File: src/rtl/door_lock_actuator_if.sv
// Signal bundle between the code-detector side and the door lock actuator.
// The master drives the requests and the raw door contact.
// The slave (the actuator) drives the solenoid, state and status flags.
interface door_lock_actuator_if;
    logic       unlock_req;
    logic       lock_cmd;
    logic       door_open;
    logic       solenoid_en;
    logic [1:0] state_o;
    logic       alarm;
    logic       tamper;
    logic [7:0] event_count;

    modport master (
        output unlock_req,
        output lock_cmd,
        output door_open,
        input  solenoid_en,
        input  state_o,
        input  alarm,
        input  tamper,
        input  event_count
    );

    modport slave (
        input  unlock_req,
        input  lock_cmd,
        input  door_open,
        output solenoid_en,
        output state_o,
        output alarm,
        output tamper,
        output event_count
    );
endinterface

File: src/rtl/door_lock_actuator.sv
// Door lock actuator: consumes the code detector's unlock pulse, drives the
// bolt solenoid, follows the door through a synchronized contact, times the
// unlock window and the relock settle period, and flags held-open / tamper.
// Optional macro DOOR_EVENT_CNT_EN builds a saturating granted-unlock counter;
// without it event_count is tied to zero.
module door_lock_actuator #(
    parameter int unsigned UNLOCK_CYCLES = 20,
    parameter int unsigned HOLD_CYCLES   = 50,
    parameter int unsigned SETTLE_CYCLES = 4
) (
    input  logic                 clk,
    input  logic                 reset,
    door_lock_actuator_if.slave  bus
);

    localparam int unsigned MAX_UH     = (UNLOCK_CYCLES > HOLD_CYCLES) ? UNLOCK_CYCLES : HOLD_CYCLES;
    localparam int unsigned MAX_CYCLES = (MAX_UH > SETTLE_CYCLES) ? MAX_UH : SETTLE_CYCLES;
    localparam int unsigned TW         = $clog2(MAX_CYCLES + 1);

    localparam logic [TW-1:0] UNLOCK_LAST = TW'(UNLOCK_CYCLES - 1);
    localparam logic [TW-1:0] HOLD_LAST   = TW'(HOLD_CYCLES - 1);
    localparam logic [TW-1:0] SETTLE_LAST = TW'(SETTLE_CYCLES - 1);

    typedef enum logic [1:0] {
        S_LOCKED   = 2'd0,
        S_UNLOCKED = 2'd1,
        S_OPEN     = 2'd2,
        S_RELOCK   = 2'd3
    } state_t;

    state_t          state_q, state_d;
    logic [TW-1:0]   timer_q, timer_d;
    logic            timer_restart;
    logic            sync1_q, door_s_q;
    logic            sol_q, sol_d;
    logic            alarm_q, alarm_d;
    logic            tamper_q, tamper_d;

    // Two-flop synchronizer for the asynchronous door contact.
    always_ff @(posedge clk or posedge reset) begin
        if (reset) begin
            sync1_q  <= 1'b0;
            door_s_q <= 1'b0;
        end else begin
            sync1_q  <= bus.door_open;
            door_s_q <= sync1_q;
        end
    end

    // State, shared timer and registered outputs.
    always_ff @(posedge clk or posedge reset) begin
        if (reset) begin
            state_q  <= S_LOCKED;
            timer_q  <= '0;
            sol_q    <= 1'b0;
            alarm_q  <= 1'b0;
            tamper_q <= 1'b0;
        end else begin
            state_q  <= state_d;
            timer_q  <= timer_d;
            sol_q    <= sol_d;
            alarm_q  <= alarm_d;
            tamper_q <= tamper_d;
        end
    end

    // Next-state, timer and next-output logic.
    always_comb begin
        state_d       = state_q;
        timer_restart = 1'b0;
        alarm_d       = 1'b0;
        tamper_d      = tamper_q;

        case (state_q)
            S_LOCKED: begin
                // A simultaneous unlock takes priority over the tamper flag.
                if (bus.unlock_req) begin
                    state_d = S_UNLOCKED;
                end else if (door_s_q) begin
                    tamper_d = 1'b1;
                end
            end
            S_UNLOCKED: begin
                if (door_s_q) begin
                    state_d = S_OPEN;
                end else if (bus.lock_cmd) begin
                    state_d = S_LOCKED;
                end else if (bus.unlock_req) begin
                    timer_restart = 1'b1;
                end else if (timer_q == UNLOCK_LAST) begin
                    state_d = S_LOCKED;
                end
            end
            S_OPEN: begin
                if (!door_s_q) begin
                    state_d = S_RELOCK;
                end else begin
                    alarm_d = alarm_q || (timer_q == HOLD_LAST);
                end
            end
            S_RELOCK: begin
                if (door_s_q) begin
                    state_d = S_OPEN;
                end else if (timer_q == SETTLE_LAST) begin
                    state_d = S_LOCKED;
                end
            end
            default: begin
                state_d = S_LOCKED;
            end
        endcase

        sol_d = (state_d != S_LOCKED);

        // Timer clears on any state change or window restart, else saturates.
        if ((state_d != state_q) || timer_restart) begin
            timer_d = '0;
        end else if (timer_q != '1) begin
            timer_d = timer_q + 1'b1;
        end else begin
            timer_d = timer_q;
        end
    end

`ifdef DOOR_EVENT_CNT_EN
    logic [7:0] event_q;

    // Count LOCKED->UNLOCKED grants, saturating at 255.
    always_ff @(posedge clk or posedge reset) begin
        if (reset) begin
            event_q <= '0;
        end else if ((state_q == S_LOCKED) && (state_d == S_UNLOCKED) && (event_q != '1)) begin
            event_q <= event_q + 8'd1;
        end
    end

    assign bus.event_count = event_q;
`else
    assign bus.event_count = '0;
`endif

    assign bus.solenoid_en = sol_q;
    assign bus.state_o     = state_q;
    assign bus.alarm       = alarm_q;
    assign bus.tamper      = tamper_q;

endmodule

File: src/flat_wrapper.sv
// flat-port wrapper written by rule: the top's interface ports become plain ports
module door_lock_actuator_flat 
#(
    parameter int unsigned UNLOCK_CYCLES = 20,
    parameter int unsigned HOLD_CYCLES   = 50,
    parameter int unsigned SETTLE_CYCLES = 4
)
  (clk, reset, bus_unlock_req, bus_lock_cmd, bus_door_open, bus_solenoid_en, bus_state_o, bus_alarm, bus_tamper, bus_event_count);
  door_lock_actuator_if bus_i ();
  input  logic clk;
  input  logic reset;
  input wire logic [$bits(bus_i.unlock_req)-1:0] bus_unlock_req;
  input wire logic [$bits(bus_i.lock_cmd)-1:0] bus_lock_cmd;
  input wire logic [$bits(bus_i.door_open)-1:0] bus_door_open;
  output wire logic [$bits(bus_i.solenoid_en)-1:0] bus_solenoid_en;
  output wire logic [$bits(bus_i.state_o)-1:0] bus_state_o;
  output wire logic [$bits(bus_i.alarm)-1:0] bus_alarm;
  output wire logic [$bits(bus_i.tamper)-1:0] bus_tamper;
  output wire logic [$bits(bus_i.event_count)-1:0] bus_event_count;
  assign bus_i.unlock_req = bus_unlock_req;
  assign bus_i.lock_cmd = bus_lock_cmd;
  assign bus_i.door_open = bus_door_open;
  assign bus_solenoid_en = bus_i.solenoid_en;
  assign bus_state_o = bus_i.state_o;
  assign bus_alarm = bus_i.alarm;
  assign bus_tamper = bus_i.tamper;
  assign bus_event_count = bus_i.event_count;
  door_lock_actuator #(.UNLOCK_CYCLES(UNLOCK_CYCLES), .HOLD_CYCLES(HOLD_CYCLES), .SETTLE_CYCLES(SETTLE_CYCLES)) u_core (.clk(clk), .reset(reset), .bus(bus_i));
endmodule
File: config.mk
export PLATFORM = ihp-sg13g2
export DESIGN_NAME = door_lock_actuator_flat
export DESIGN_NICKNAME = d
export VERILOG_FILES = /design/src/rtl/door_lock_actuator_if.sv /design/src/rtl/door_lock_actuator.sv /design/src/flat_wrapper.sv
export SDC_FILE = /design/constraint.sdc
export NUM_CORES = 1
export LEC_CHECK = 0
export BUFFER_PORTS_ARGS = -buffer_cell sg13g2_buf_2
export CAP_MARGIN = 25
export CORE_MARGIN = 20
export CORE_UTILIZATION = 30
export DETAILED_ROUTE_END_ITERATION = 7
export PLACE_DENSITY = 0.54
export SLEW_MARGIN = 20
export SYNTH_ARGS = -nofsm -noshare
export SYNTH_HDL_FRONTEND = slang
export SYNTH_SLANG_ARGS = --single-unit
File: constraint.sdc
create_clock -name clk -period 1.1 [get_ports clk]
set_input_delay 0.22 -clock clk [delete_from_list [all_inputs] [get_ports clk]]
set_output_delay 0.22 -clock clk [all_outputs]
set_load 0.05 [all_outputs]
## Word level (Yosys, flattened, before mapping)

Cells that the tools add are included.

- Flip-flop bits (word level): 13
- Bits of input ports: 5
- Output and inout bits: 13
- Logic and storage cells: 40

- Add/sub/neg operators: 1
- Eq/ne operators: 8
- Mux-type cells: 17
- Bitwise logic cells: 1
- Reduce and logical (&&, ||, !) cells: 6

Operator list:

| cell | count |
|---|---|
| $mux W2 | 8 |
| $mux W6 | 2 |
| $pmux W2 S4 | 1 |
| $add A6 B1 Y6 const B | 1 |
| $eq A6 B2 Y1 const B | 1 |
| $eq A6 B5 Y1 const B | 1 |
| $eq A6 B6 Y1 const B | 1 |
| $mux W1 | 6 |
| $ne A6 B6 Y1 const B | 1 |
| $eq A2 B2 Y1 const B | 2 |
| $reduce_bool A2 Y1 | 2 |
| $reduce_and A3 Y1 | 1 |
| $eq A2 B1 Y1 const B | 1 |
| $logic_not A2 Y1 | 1 |
| $logic_or A1 B1 Y1 | 2 |
| $ne A2 B2 Y1 | 1 |
| $not A1 Y1 | 1 |

## Logic depth before layout (Yosys ltp)

Gate-level depths: netlist (run 1).

- Word-level depth: 9
- Gate-level depth with buffers: 5

## Worst setup path before layout (run 1)

Ideal clock, no wire load.

- Path type: register to register
- Start point: register u_core.state_q[0], in the netlist u_core.bus.state_o[0]
- End point: register u_core.timer_q[3]
- Library setup time: 0.129 ns
- Arrival time: 0.874 ns
- Data required time: 0.971 ns
- Path slack: 0.097 ns
- Cell stages (with the launch flop): 6
- Buffers on the path: 1
- Clock period less this slack: 1.003 ns
- Path through: dfrbpq_1 -> inv_1 -> nor4_1 -> a22oi_1 -> buf_4 -> o21ai_1

- Cells in the longest elaborated chain, start to end: 8
- Elaborated cells between the ends (all ways): 18

Ends and longest elaborated chain:

| element | line | text |
|---|---|---|
| start: declaration | door_lock_actuator.sv:31 | `state_t state_q, state_d;` |
| start signal: assignment | door_lock_actuator.sv:59 | `state_q <= state_d;` |
| $mux W2 | door_lock_actuator.sv:90 | `end else if (timer_q == UNLOCK_LAST) begin` |
| $mux W2 | door_lock_actuator.sv:88 | `end else if (bus.unlock_req) begin` |
| $mux W2 | door_lock_actuator.sv:86 | `end else if (bus.lock_cmd) begin` |
| $mux W2 | door_lock_actuator.sv:84 | `if (door_s_q) begin` |
| $pmux W2 S4 | door_lock_actuator.sv:74 | `case (state_q)` |
| $ne A2 B2 Y1 | door_lock_actuator.sv:116 | `if ((state_d != state_q) \|\| timer_restart) begin` |
| $logic_or A1 B1 Y1 * | door_lock_actuator.sv:116 |  |
| $mux W6 / $reduce_bool A2 Y1 (equally long branches) | n/a |  |
| end signal: assignment | door_lock_actuator.sv:60 | `timer_q <= timer_d;` |
| end: declaration | door_lock_actuator.sv:32 | `logic [TW-1:0] timer_q, timer_d;` |

Every way passes the cells marked *; elsewhere a longest branch is shown, timed or not.
A chain may end at the register's enable or synchronous reset.

## Worst setup path after layout (run 1)

- Start point: register u_core.timer_q[3]
- End point: register u_core.timer_q[0]

- Cells in the longest elaborated chain, start to end: 9
- Elaborated cells between the ends (all ways): 14

Ends and longest elaborated chain:

| element | line |
|---|---|
| $eq A6 B5 Y1 | door_lock_actuator.sv:90 |
| $mux W2 | door_lock_actuator.sv:90 |
| $mux W2 | door_lock_actuator.sv:88 |
| $mux W2 | door_lock_actuator.sv:86 |
| $mux W2 | door_lock_actuator.sv:84 |
| $pmux W2 S4 | door_lock_actuator.sv:74 |
| $ne A2 B2 Y1 | door_lock_actuator.sv:116 |
| $logic_or A1 B1 Y1 | door_lock_actuator.sv:116 |
| $mux W6 / $reduce_bool A2 Y1 (equally long branches) | n/a |

Several ways; a longest one is shown, not always the timed one.

==> impl_table.tex, run 1 <==
\begin{tabular}{lr}
\hline
Metric & Value \\
\hline
\multicolumn{2}{l}{\textbf{Timing}} \\
Transition time of the tightest slew-check pin & 0.293 ns \\
Max-fanout violation count & 0 \\
Final sum of negative setup slack & 0 ns \\
Final slew viol count & 0 \\
Worst slew margin relative to its limit & 0.883 \\
F\_max & 1050 MHz \\
Setup ws final & 0.145 ns \\
Final setup fails & 0 \\
Unrepaired setup endpoints after global routing & false \\
Part of the cycle the worst path needs & 0.868 \\
Hold slack & 0.132 ns \\
Layout Skew & 0.00946 ns \\
Final min period & 0.955 ns \\
Final hold violation count & 0 \\
\multicolumn{2}{l}{\textbf{Floorplan}} \\
Total number of placement rows & 16 \\
Tap cell count & 0 \\
Die span in x & 105 um \\
Std-Cell Core Area & 3920 um2 \\
Die Ht & 105 um \\
\# IOs & 18 \\
Die footprint & 11000 um2 \\
Initial core utilization & 0.324 \\
\multicolumn{2}{l}{\textbf{Worst setup path}} \\
Register-to-register setup slack & 0.15 ns \\
R2r worst-path depth & 5 \\
Crit-path leading delay family & flip-flops \\
Worst r2r src & u\_core.timer\_q[3] \\
Data required time at the worst endpoint & 1.17 ns \\
Last element of the critical path & u\_core.timer\_q[0] \\
Number of buffers and inverters on the critical path & 1 \\
Worst path depth & 5 \\
Slowest stage cell, crit path & dfrbpq\_1 \\
Kind of critical path & register to register \\
Critical path's largest stage delay & 0.24 ns \\
Critical path cell sequence & nor2\_2 > nand4\_1 > a22oi\_1 > buf\_2 > o21ai\_1 \\
Setup crit end kind & register \\
Reg-to-reg critical path endpoint & u\_core.timer\_q[0] \\
Worst-path fanout max & 6 \\
Start point of the critical path & u\_core.timer\_q[3] \\
Kind of launch point of the worst setup path & register \\
Arrival time reported for the critical path endpoint & 1.02 ns \\
\multicolumn{2}{l}{\textbf{CTS}} \\
Root Buffer Master & buf\_2 \\
CTS tree & done \\
CTS Hold Buffers Added & 0 \\
Clock transition at the registers of the reported paths & 0.08 ns \\
Later-pin clock latency in the skew report & 0.17 ns \\
Maximum clock path buffer count & 2 \\
\# Post-CTS Setup Buffers & 0 \\
Clock buffer count from CTS & 3 \\
Resize count post-CTS & 0 \\
Clock sink total & 13 \\
Number of H-tree levels & 1 \\
\multicolumn{2}{l}{\textbf{Yosys}} \\
Synthesis Warnings & 1 \\
Mapped Avg Cell Area & 14.7 um2 \\
Most used DFF post-synth & dfrbpq\_1 \\
Library cells used by synthesis & 21 \\
FF+latch count, synth & 13 \\
Post-synthesis cell area & 1270 um2 \\
Post-synthesis instance total & 86 \\
Share of the yosys chip area belonging to registers & 0.502 \\
\multicolumn{2}{l}{\textbf{Layout}} \\
Flip-flop and latch area & 637 um2 \\
Number of diodes added for antenna fixing & 0 \\
Number of filler instances in the final layout & 276 \\
Multi-input gate area in the final layout & 513 um2 \\
Share of post-route cells with drive strength above 1 & 0.155 \\
Area growth from synthesis to layout & 11.4\% \\
Area of all placed cells without fillers & 1410 um2 \\
Layout net count & 109 \\
Commonest cells after routing, fill and taps aside & 13 x buf\_2, 13 x dfrbpq\_1, 11 x nand2\_1, 8 x inv\_1, 8 x tielo \\
\multicolumn{2}{l}{\textbf{Power and ir drop}} \\
Switching Share & 0.318 \\
Pwr Total & 1.34 mW \\
Leakage power & 157 nW \\
Portion of total power attributed to sequential cells & 0.588 \\
Part of the power in combinational logic & 0.298 \\
Clock share of power & 0.114 \\
Net Sw Power & 0.425 mW \\
PwrDens & 945 nW/um2 \\
Cell internal pwr & 0.911 mW \\
Maximum vdd ir drop & 0.00392 V \\
\multicolumn{2}{l}{\textbf{Route}} \\
Average wire length per cell after detail routing & 21.6 um \\
Avg Vias per Cell & 5.92 \\
Count of nets left with antenna violations after detail routing & 0 \\
Drt first-iter violations & 52 \\
Total wire length after detailed routing & 2220 um \\
Pre-antenna DRT Iters & 4 \\
Number of remaining DRC errors & 0 \\
Via count & 610 \\
\multicolumn{2}{l}{\textbf{GRT}} \\
Initial antenna violation count & 0 \\
Vias in the first global route & 606 \\
Global-route total usage across every layer & 0.0303 \\
Pin count of the biggest net entering global routing & 9 \\
Overflow left after global routing & 0 \\
Global-route wire length before repair & 3580 um \\
\multicolumn{2}{l}{\textbf{Placed design}} \\
Cell Area, Placed & 1380 um2 \\
I/O Buffers & 9 \\
Post-placement setup slack & 0.139 ns \\
DPL Wire Length & 1720 um \\
GP Congestion & 0.517 \\
\multicolumn{2}{l}{\textbf{Outcome}} \\
Result of the run & finished, final reports clean \\
\multicolumn{2}{l}{\textbf{Worst hold path}} \\
Class of the tightest hold or removal check & primary input to register \\
\multicolumn{2}{l}{\textbf{Flow run}} \\
Number of violations of the max-capacitance limit & 0 \\
\hline
\end{tabular}
## flip-flops by register name, indices dropped and copies added (netlist names)
| signal | cells |
|---|---|
| u_core.timer_q | 6 |
| u_core.bus.state_o | 2 |
| u_core.bus.alarm | 1 |
| u_core.bus.solenoid_en | 1 |
| u_core.bus.tamper | 1 |
| u_core.door_s_q | 1 |
| u_core.sync1_q | 1 |
## worst reg2reg max path: stages (launching register included)
cell	delay, ns
dfrbpq_1	0.24
nor2_2	0.09
nand4_1	0.15
a22oi_1	0.14
buf_2	0.15
o21ai_1	0.08
## worst min path at each step
stage / startpoint / end / slack [ns] / cells past startpoint
global placement: u_core.sync1_q / u_core.door_s_q / 0.18 / 0
CTS: bus_door_open / u_core.sync1_q / 0.12 / 1
global route: bus_door_open / u_core.sync1_q / 0.11 / 1
finish: bus_door_open / u_core.sync1_q / 0.13 / 1
detailed placement: u_core.sync1_q / u_core.door_s_q / 0.19 / 0
floorplan: u_core.sync1_q / u_core.door_s_q / 0.18 / 0
## cells by family (layout without fill, tap and decap cells)
family,after synthesis,after routing,synth area share
AO/OA/AOI/OAI,16,16,0.117
multiplexers,1,1,0.0143
flip-flops,13,13,0.502
AND/OR/NAND/NOR,39,39,0.273
buffers and inverters,16,26,0.0873
other,1,8,0.00572
## per-layer routing
layer   vias up  wire length [um]  track usage  part of all wire
Metal1      320                 -            -                 -
Metal2      278               946       0.0653              0.43
Metal3       12              1230       0.0567              0.55
Metal4        0                49            0             0.022
Metal5        -                 0            0                 0
## per-stage QoR
stage | cells | util
after floorplan | 93 | -
after global routing | 103 | 0.361
after CTS | 103 | 0.361
after global placement | 99 | 0.352
final | 103 | 0.361
after detailed placement | 99 | 0.352
## Yosys cell counts, drive strengths merged (3+ instances only)
master | number | area [um2]
nand2b | 3 | 27.2
inv | 7 | 38.1
nand3 | 6 | 54.4
nand2 | 11 | 79.8
buf | 9 | 72.6
dfrbpq | 13 | 637
or2 | 3 | 27.2
nor2 | 6 | 47.2
a21oi | 7 | 63.5
nand4 | 3 | 32.7
o21ai | 7 | 63.5
## power groups by stage
stage          logic, mW  registers [mW]  clock network, mW
4_1_cts            0.401           0.785              0.159
5_1_grt            0.447           0.791              0.176
3_5_place_dp       0.399           0.798                  0
3_3_place_gp       0.395           0.797                  0
2_1_floorplan      0.190           0.895                  0
6_report           0.398           0.785              0.153
## final cells by class
| class | instances | area share |
|---|---|---|
| Sequential cell | 13 | 0.451 |
| Multi-Input combinational cell | 56 | 0.363 |
| Timing Repair Buffer | 15 | 0.0950 |
| Tie cell | 8 | 0.0411 |
| Inverter | 7 | 0.0270 |
| Clock buffer | 3 | 0.0193 |
| Clock inverter | 1 | 0.00385 |
(Power assumes the default switching activity.)
==> inputs of run 2 (changes only) <==
- ABC_AREA: unset -> 1
==> run 2 against run 1 <==
  * Power up 11%
  * Cell count fell by 8.7%
  * Global-route usage shrank 0.29 points
  * Critical path depth is 1 higher
  * Utilization fell by 0.091 points
  * Worst setup slack got worse by 0.052 ns
  * Via count is 24% lower
  * Critical endpoint is now u_core.timer_q[1]
  * Largest cell class unchanged
==> impl_table.tex, run 2 <==
\begin{tabular}{lr}
\hline
Metric & Value \\
\hline
\multicolumn{2}{l}{\textbf{Route}} \\
Avg Vias per Cell & 4.96 (-16\%) \\
Total wire length after detailed routing & 1930 um (-13\%) \\
Count of nets left with antenna violations after detail routing & 0 (unchanged) \\
Average wire length per cell after detail routing & 20.6 um (-4.8\%) \\
Metal3 WL post-DR & 897 um (-27\%) \\
Number of remaining DRC errors & 0 (unchanged) \\
Metal2 Routed Length & 1040 um (+9.5\%) \\
Pre-antenna DRT Iters & 2 (-2) \\
Via count & 466 (-24\%) \\
Metal4 layer wire length in the routed design & 0 um (-100\%) \\
Top Layer Used & Metal3 \\
Drt first-iter violations & 16 (-69\%) \\
\multicolumn{2}{l}{\textbf{Power and ir drop}} \\
Maximum vdd ir drop & 0.0209 V (+430\%) \\
PwrDens & 1090 nW/um2 (+15\%) \\
Switching Share & 0.313 (-0.00449) \\
Clock share of power & 0.107 (-0.007) \\
Leakage power & 159 nW (+0.91\%) \\
Cell internal pwr & 1.02 mW (+12\%) \\
Part of the power in combinational logic & 0.330 (+0.032) \\
Net Sw Power & 0.466 mW (+9.8\%) \\
Portion of total power attributed to sequential cells & 0.563 (-0.025) \\
\multicolumn{2}{l}{\textbf{Floorplan}} \\
Tap cell count & 0 (unchanged) \\
\# IOs & 18 (unchanged) \\
Total number of placement rows & 16 (unchanged) \\
Std-Cell Core Area & 3800 um2 (-3.0\%) \\
Die Ht & 103 um (-1.5\%) \\
Die footprint & 10700 um2 (-3.0\%) \\
Initial core utilization & 0.317 (-0.00634) \\
Die span in x & 103 um (-1.5\%) \\
\multicolumn{2}{l}{\textbf{Flow run}} \\
Number of violations of the max-capacitance limit & 0 (unchanged) \\
\multicolumn{2}{l}{\textbf{CTS}} \\
Maximum clock path buffer count & 2 (unchanged) \\
Number of H-tree levels & 1 (unchanged) \\
Clock sink total & 13 (unchanged) \\
Later-pin clock latency in the skew report & 0.18 ns (about the same) \\
Root Buffer Master & buf\_2 \\
Clock buffer count from CTS & 3 (unchanged) \\
CTS tree & done \\
Clock transition at the registers of the reported paths & 0.08 ns (about the same) \\
\multicolumn{2}{l}{\textbf{Layout}} \\
Max FFs per register & 6 (unchanged) \\
Area growth from synthesis to layout & 13.4\% \\
Number of diodes added for antenna fixing & 0 (unchanged) \\
Share of post-route cells with drive strength above 1 & 0.298 (+0.143) \\
Commonest cells after routing, fill and taps aside & 12 x buf\_2, 12 x dfrbpq\_1, 8 x nand2\_1, 8 x tielo, 7 x nand2\_2 \\
Layout net count & 100 (-8.3\%) \\
Largest register by flop count & u\_core.timer\_q \\
\multicolumn{2}{l}{\textbf{Outcome}} \\
Result of the run & finished, final reports clean \\
\multicolumn{2}{l}{\textbf{Worst setup path}} \\
Kind of launch point of the worst setup path & register \\
Slowest stage cell, crit path & dfrbpq\_1 \\
Reg-to-reg critical path endpoint & u\_core.timer\_q[1] \\
Data required time at the worst endpoint & 1.16 ns (about the same) \\
R2r worst-path depth & 6 (+1) \\
Setup crit end kind & register \\
Register-to-register setup slack & 0.09 ns (-0.05 ns) \\
Critical path's largest stage delay & 0.24 ns (about the same) \\
Number of buffers and inverters on the critical path & 1 (unchanged) \\
Worst path depth & 6 (+1) \\
Kind of critical path & register to register \\
Worst r2r src & u\_core.timer\_q[0] \\
Critical path cell sequence & nand3\_1 > nor2\_2 > inv\_2 > o21ai\_1 > xnor2\_1 > nor2b\_2 \\
Crit-path leading delay family & simple AND/OR/NAND/NOR gates \\
Worst-path fanout max & 4 (-2) \\
Arrival time reported for the critical path endpoint & 1.07 ns (+0.05 ns) \\
\multicolumn{2}{l}{\textbf{Timing}} \\
Transition time of the tightest slew-check pin & 0.171 ns (-0.121 ns) \\
Layout Skew & 0.00491 ns (-0.00454 ns) \\
F\_max & 993 MHz (-5.2\%) \\
Unrepaired setup endpoints after global routing & false \\
Part of the cycle the worst path needs & 0.915 (+0.0472) \\
Worst slew margin relative to its limit & 0.932 (+0.0484) \\
Final setup fails & 0 (unchanged) \\
Final hold violation count & 0 (unchanged) \\
Final min period & 1.01 ns (+0.0519 ns) \\
Final sum of negative setup slack & 0 ns (unchanged) \\
Max-fanout violation count & 0 (unchanged) \\
Final slew viol count & 0 (unchanged) \\
Hold slack & 0.118 ns (-0.0147 ns) \\
\multicolumn{2}{l}{\textbf{Placed design}} \\
DPL Wire Length & 1490 um (-13\%) \\
I/O Buffers & 9 (unchanged) \\
GP Congestion & 0.489 (-5.4\%) \\
\multicolumn{2}{l}{\textbf{Yosys}} \\
Share of the yosys chip area belonging to registers & 0.528 (+0.0256) \\
Most numerous cell in the Yosys netlist & dfrbpq\_1 \\
Cell types occupying the most area after synthesis & dfrbpq\_1 53\%, nand2\_2 6.3\%, buf\_1 4.8\% \\
Post-synthesis cell area & 1210 um2 (-4.9\%) \\
Most used DFF post-synth & dfrbpq\_1 \\
Most frequent cells after synthesis & 13 x dfrbpq\_1, 8 x buf\_1, 8 x nand2\_1, 7 x nand2\_2 \\
Post-synthesis instance total & 77 (-10\%) \\
Mapped Avg Cell Area & 15.7 um2 (+6.3\%) \\
Synthesis Warnings & 1 (unchanged) \\
Proportion of netlist area held by the largest area contributor & 0.528 (+0.0256) \\
Library cell with the largest summed area after synthesis & dfrbpq\_1 \\
Library cells used by synthesis & 23 (+9.5\%) \\
FF+latch count, synth & 13 (unchanged) \\
\multicolumn{2}{l}{\textbf{GRT}} \\
Overflow left after global routing & 0 (unchanged) \\
Global-route wire length before repair & 3070 um (-14\%) \\
Vias in the first global route & 509 (-16\%) \\
Initial antenna violation count & 0 (unchanged) \\
Pin count of the biggest net entering global routing & 9 (unchanged) \\
Global-route total usage across every layer & 0.0274 (-0.00286) \\
\multicolumn{2}{l}{\textbf{Worst hold path}} \\
Worst Hold Endpoint & u\_core.sync1\_q \\
Class of the tightest hold or removal check & primary input to register \\
Hold path start & bus\_door\_open \\
Worst hold stages & 1 (unchanged) \\
\hline
\end{tabular}
run 2: worst max-delay path by stage:
stage | start | end | slack (ns)
floorplan | u_core.bus.state_o[0] | u_core.timer_q[0] | 0.03
global placement | bus_lock_cmd | u_core.timer_q[0] | 0.08
detailed placement | u_core.timer_q[1] | u_core.timer_q[1] | 0.07
CTS | u_core.timer_q[1] | u_core.timer_q[1] | 0.04
global route | u_core.timer_q[0] | u_core.timer_q[1] | 0.005
finish | u_core.timer_q[0] | u_core.timer_q[1] | 0.09
run 2: kinds of logic after synthesis:
family,share of synthesized area
buf+inv,0.104
flops,0.528
simple gates,0.298
other cells,0.00602
compound gates,0.0526
xor+xnor,0.0120
run 2: cell type report:
type                    count  area [um2]
clock buffers               3        27.2
clock inverters             1        5.44
fillers                   246        2430
inverters                   9        67.1
multi-input cells          46         437
flip-flops and latches     13         639
tie cells                   8        58.1
repair buffers             14         134
run 2: repair_timing:
action                     in CTS  in global routing
gates resized for setup         0                  1
setup endpoints to repair       0                  1
setup buffers                   0                  2
hold buffers                    0                  0
run 2: layer usage:
layer	track usage	vias up
Metal1	-	272
Metal2	0.0628	194
Metal3	0.0486	0
Metal4	0	0
Metal5	0	-
run 2: per-stage QoR:
step | instances | cell area [um2] | util | power (mW) | worst slack, ns
3_5_place_dp | 88 | 1320 | 0.347 | 1.34 | 0.0733
4_1_cts | 92 | 1350 | 0.355 | 1.50 | 0.0443
2_1_floorplan | 84 | 1260 | - | 1.22 | 0.0346
5_1_grt | 94 | 1370 | 0.360 | 1.56 | 0.00465
3_3_place_gp | 88 | 1320 | 0.347 | 1.34 | 0.0839
6_report | 94 | 1370 | 0.360 | 1.49 | 0.0933
run 2: power groups by stage:
stage / registers (mW) / clock network, mW / logic, mW
2_1_floorplan: 0.954 / 0 / 0.270
3_3_place_gp: 0.850 / 0 / 0.491
3_5_place_dp: 0.852 / 0 / 0.491
4_1_cts: 0.836 / 0.167 / 0.495
5_1_grt: 0.842 / 0.187 / 0.533
6_report: 0.838 / 0.159 / 0.491
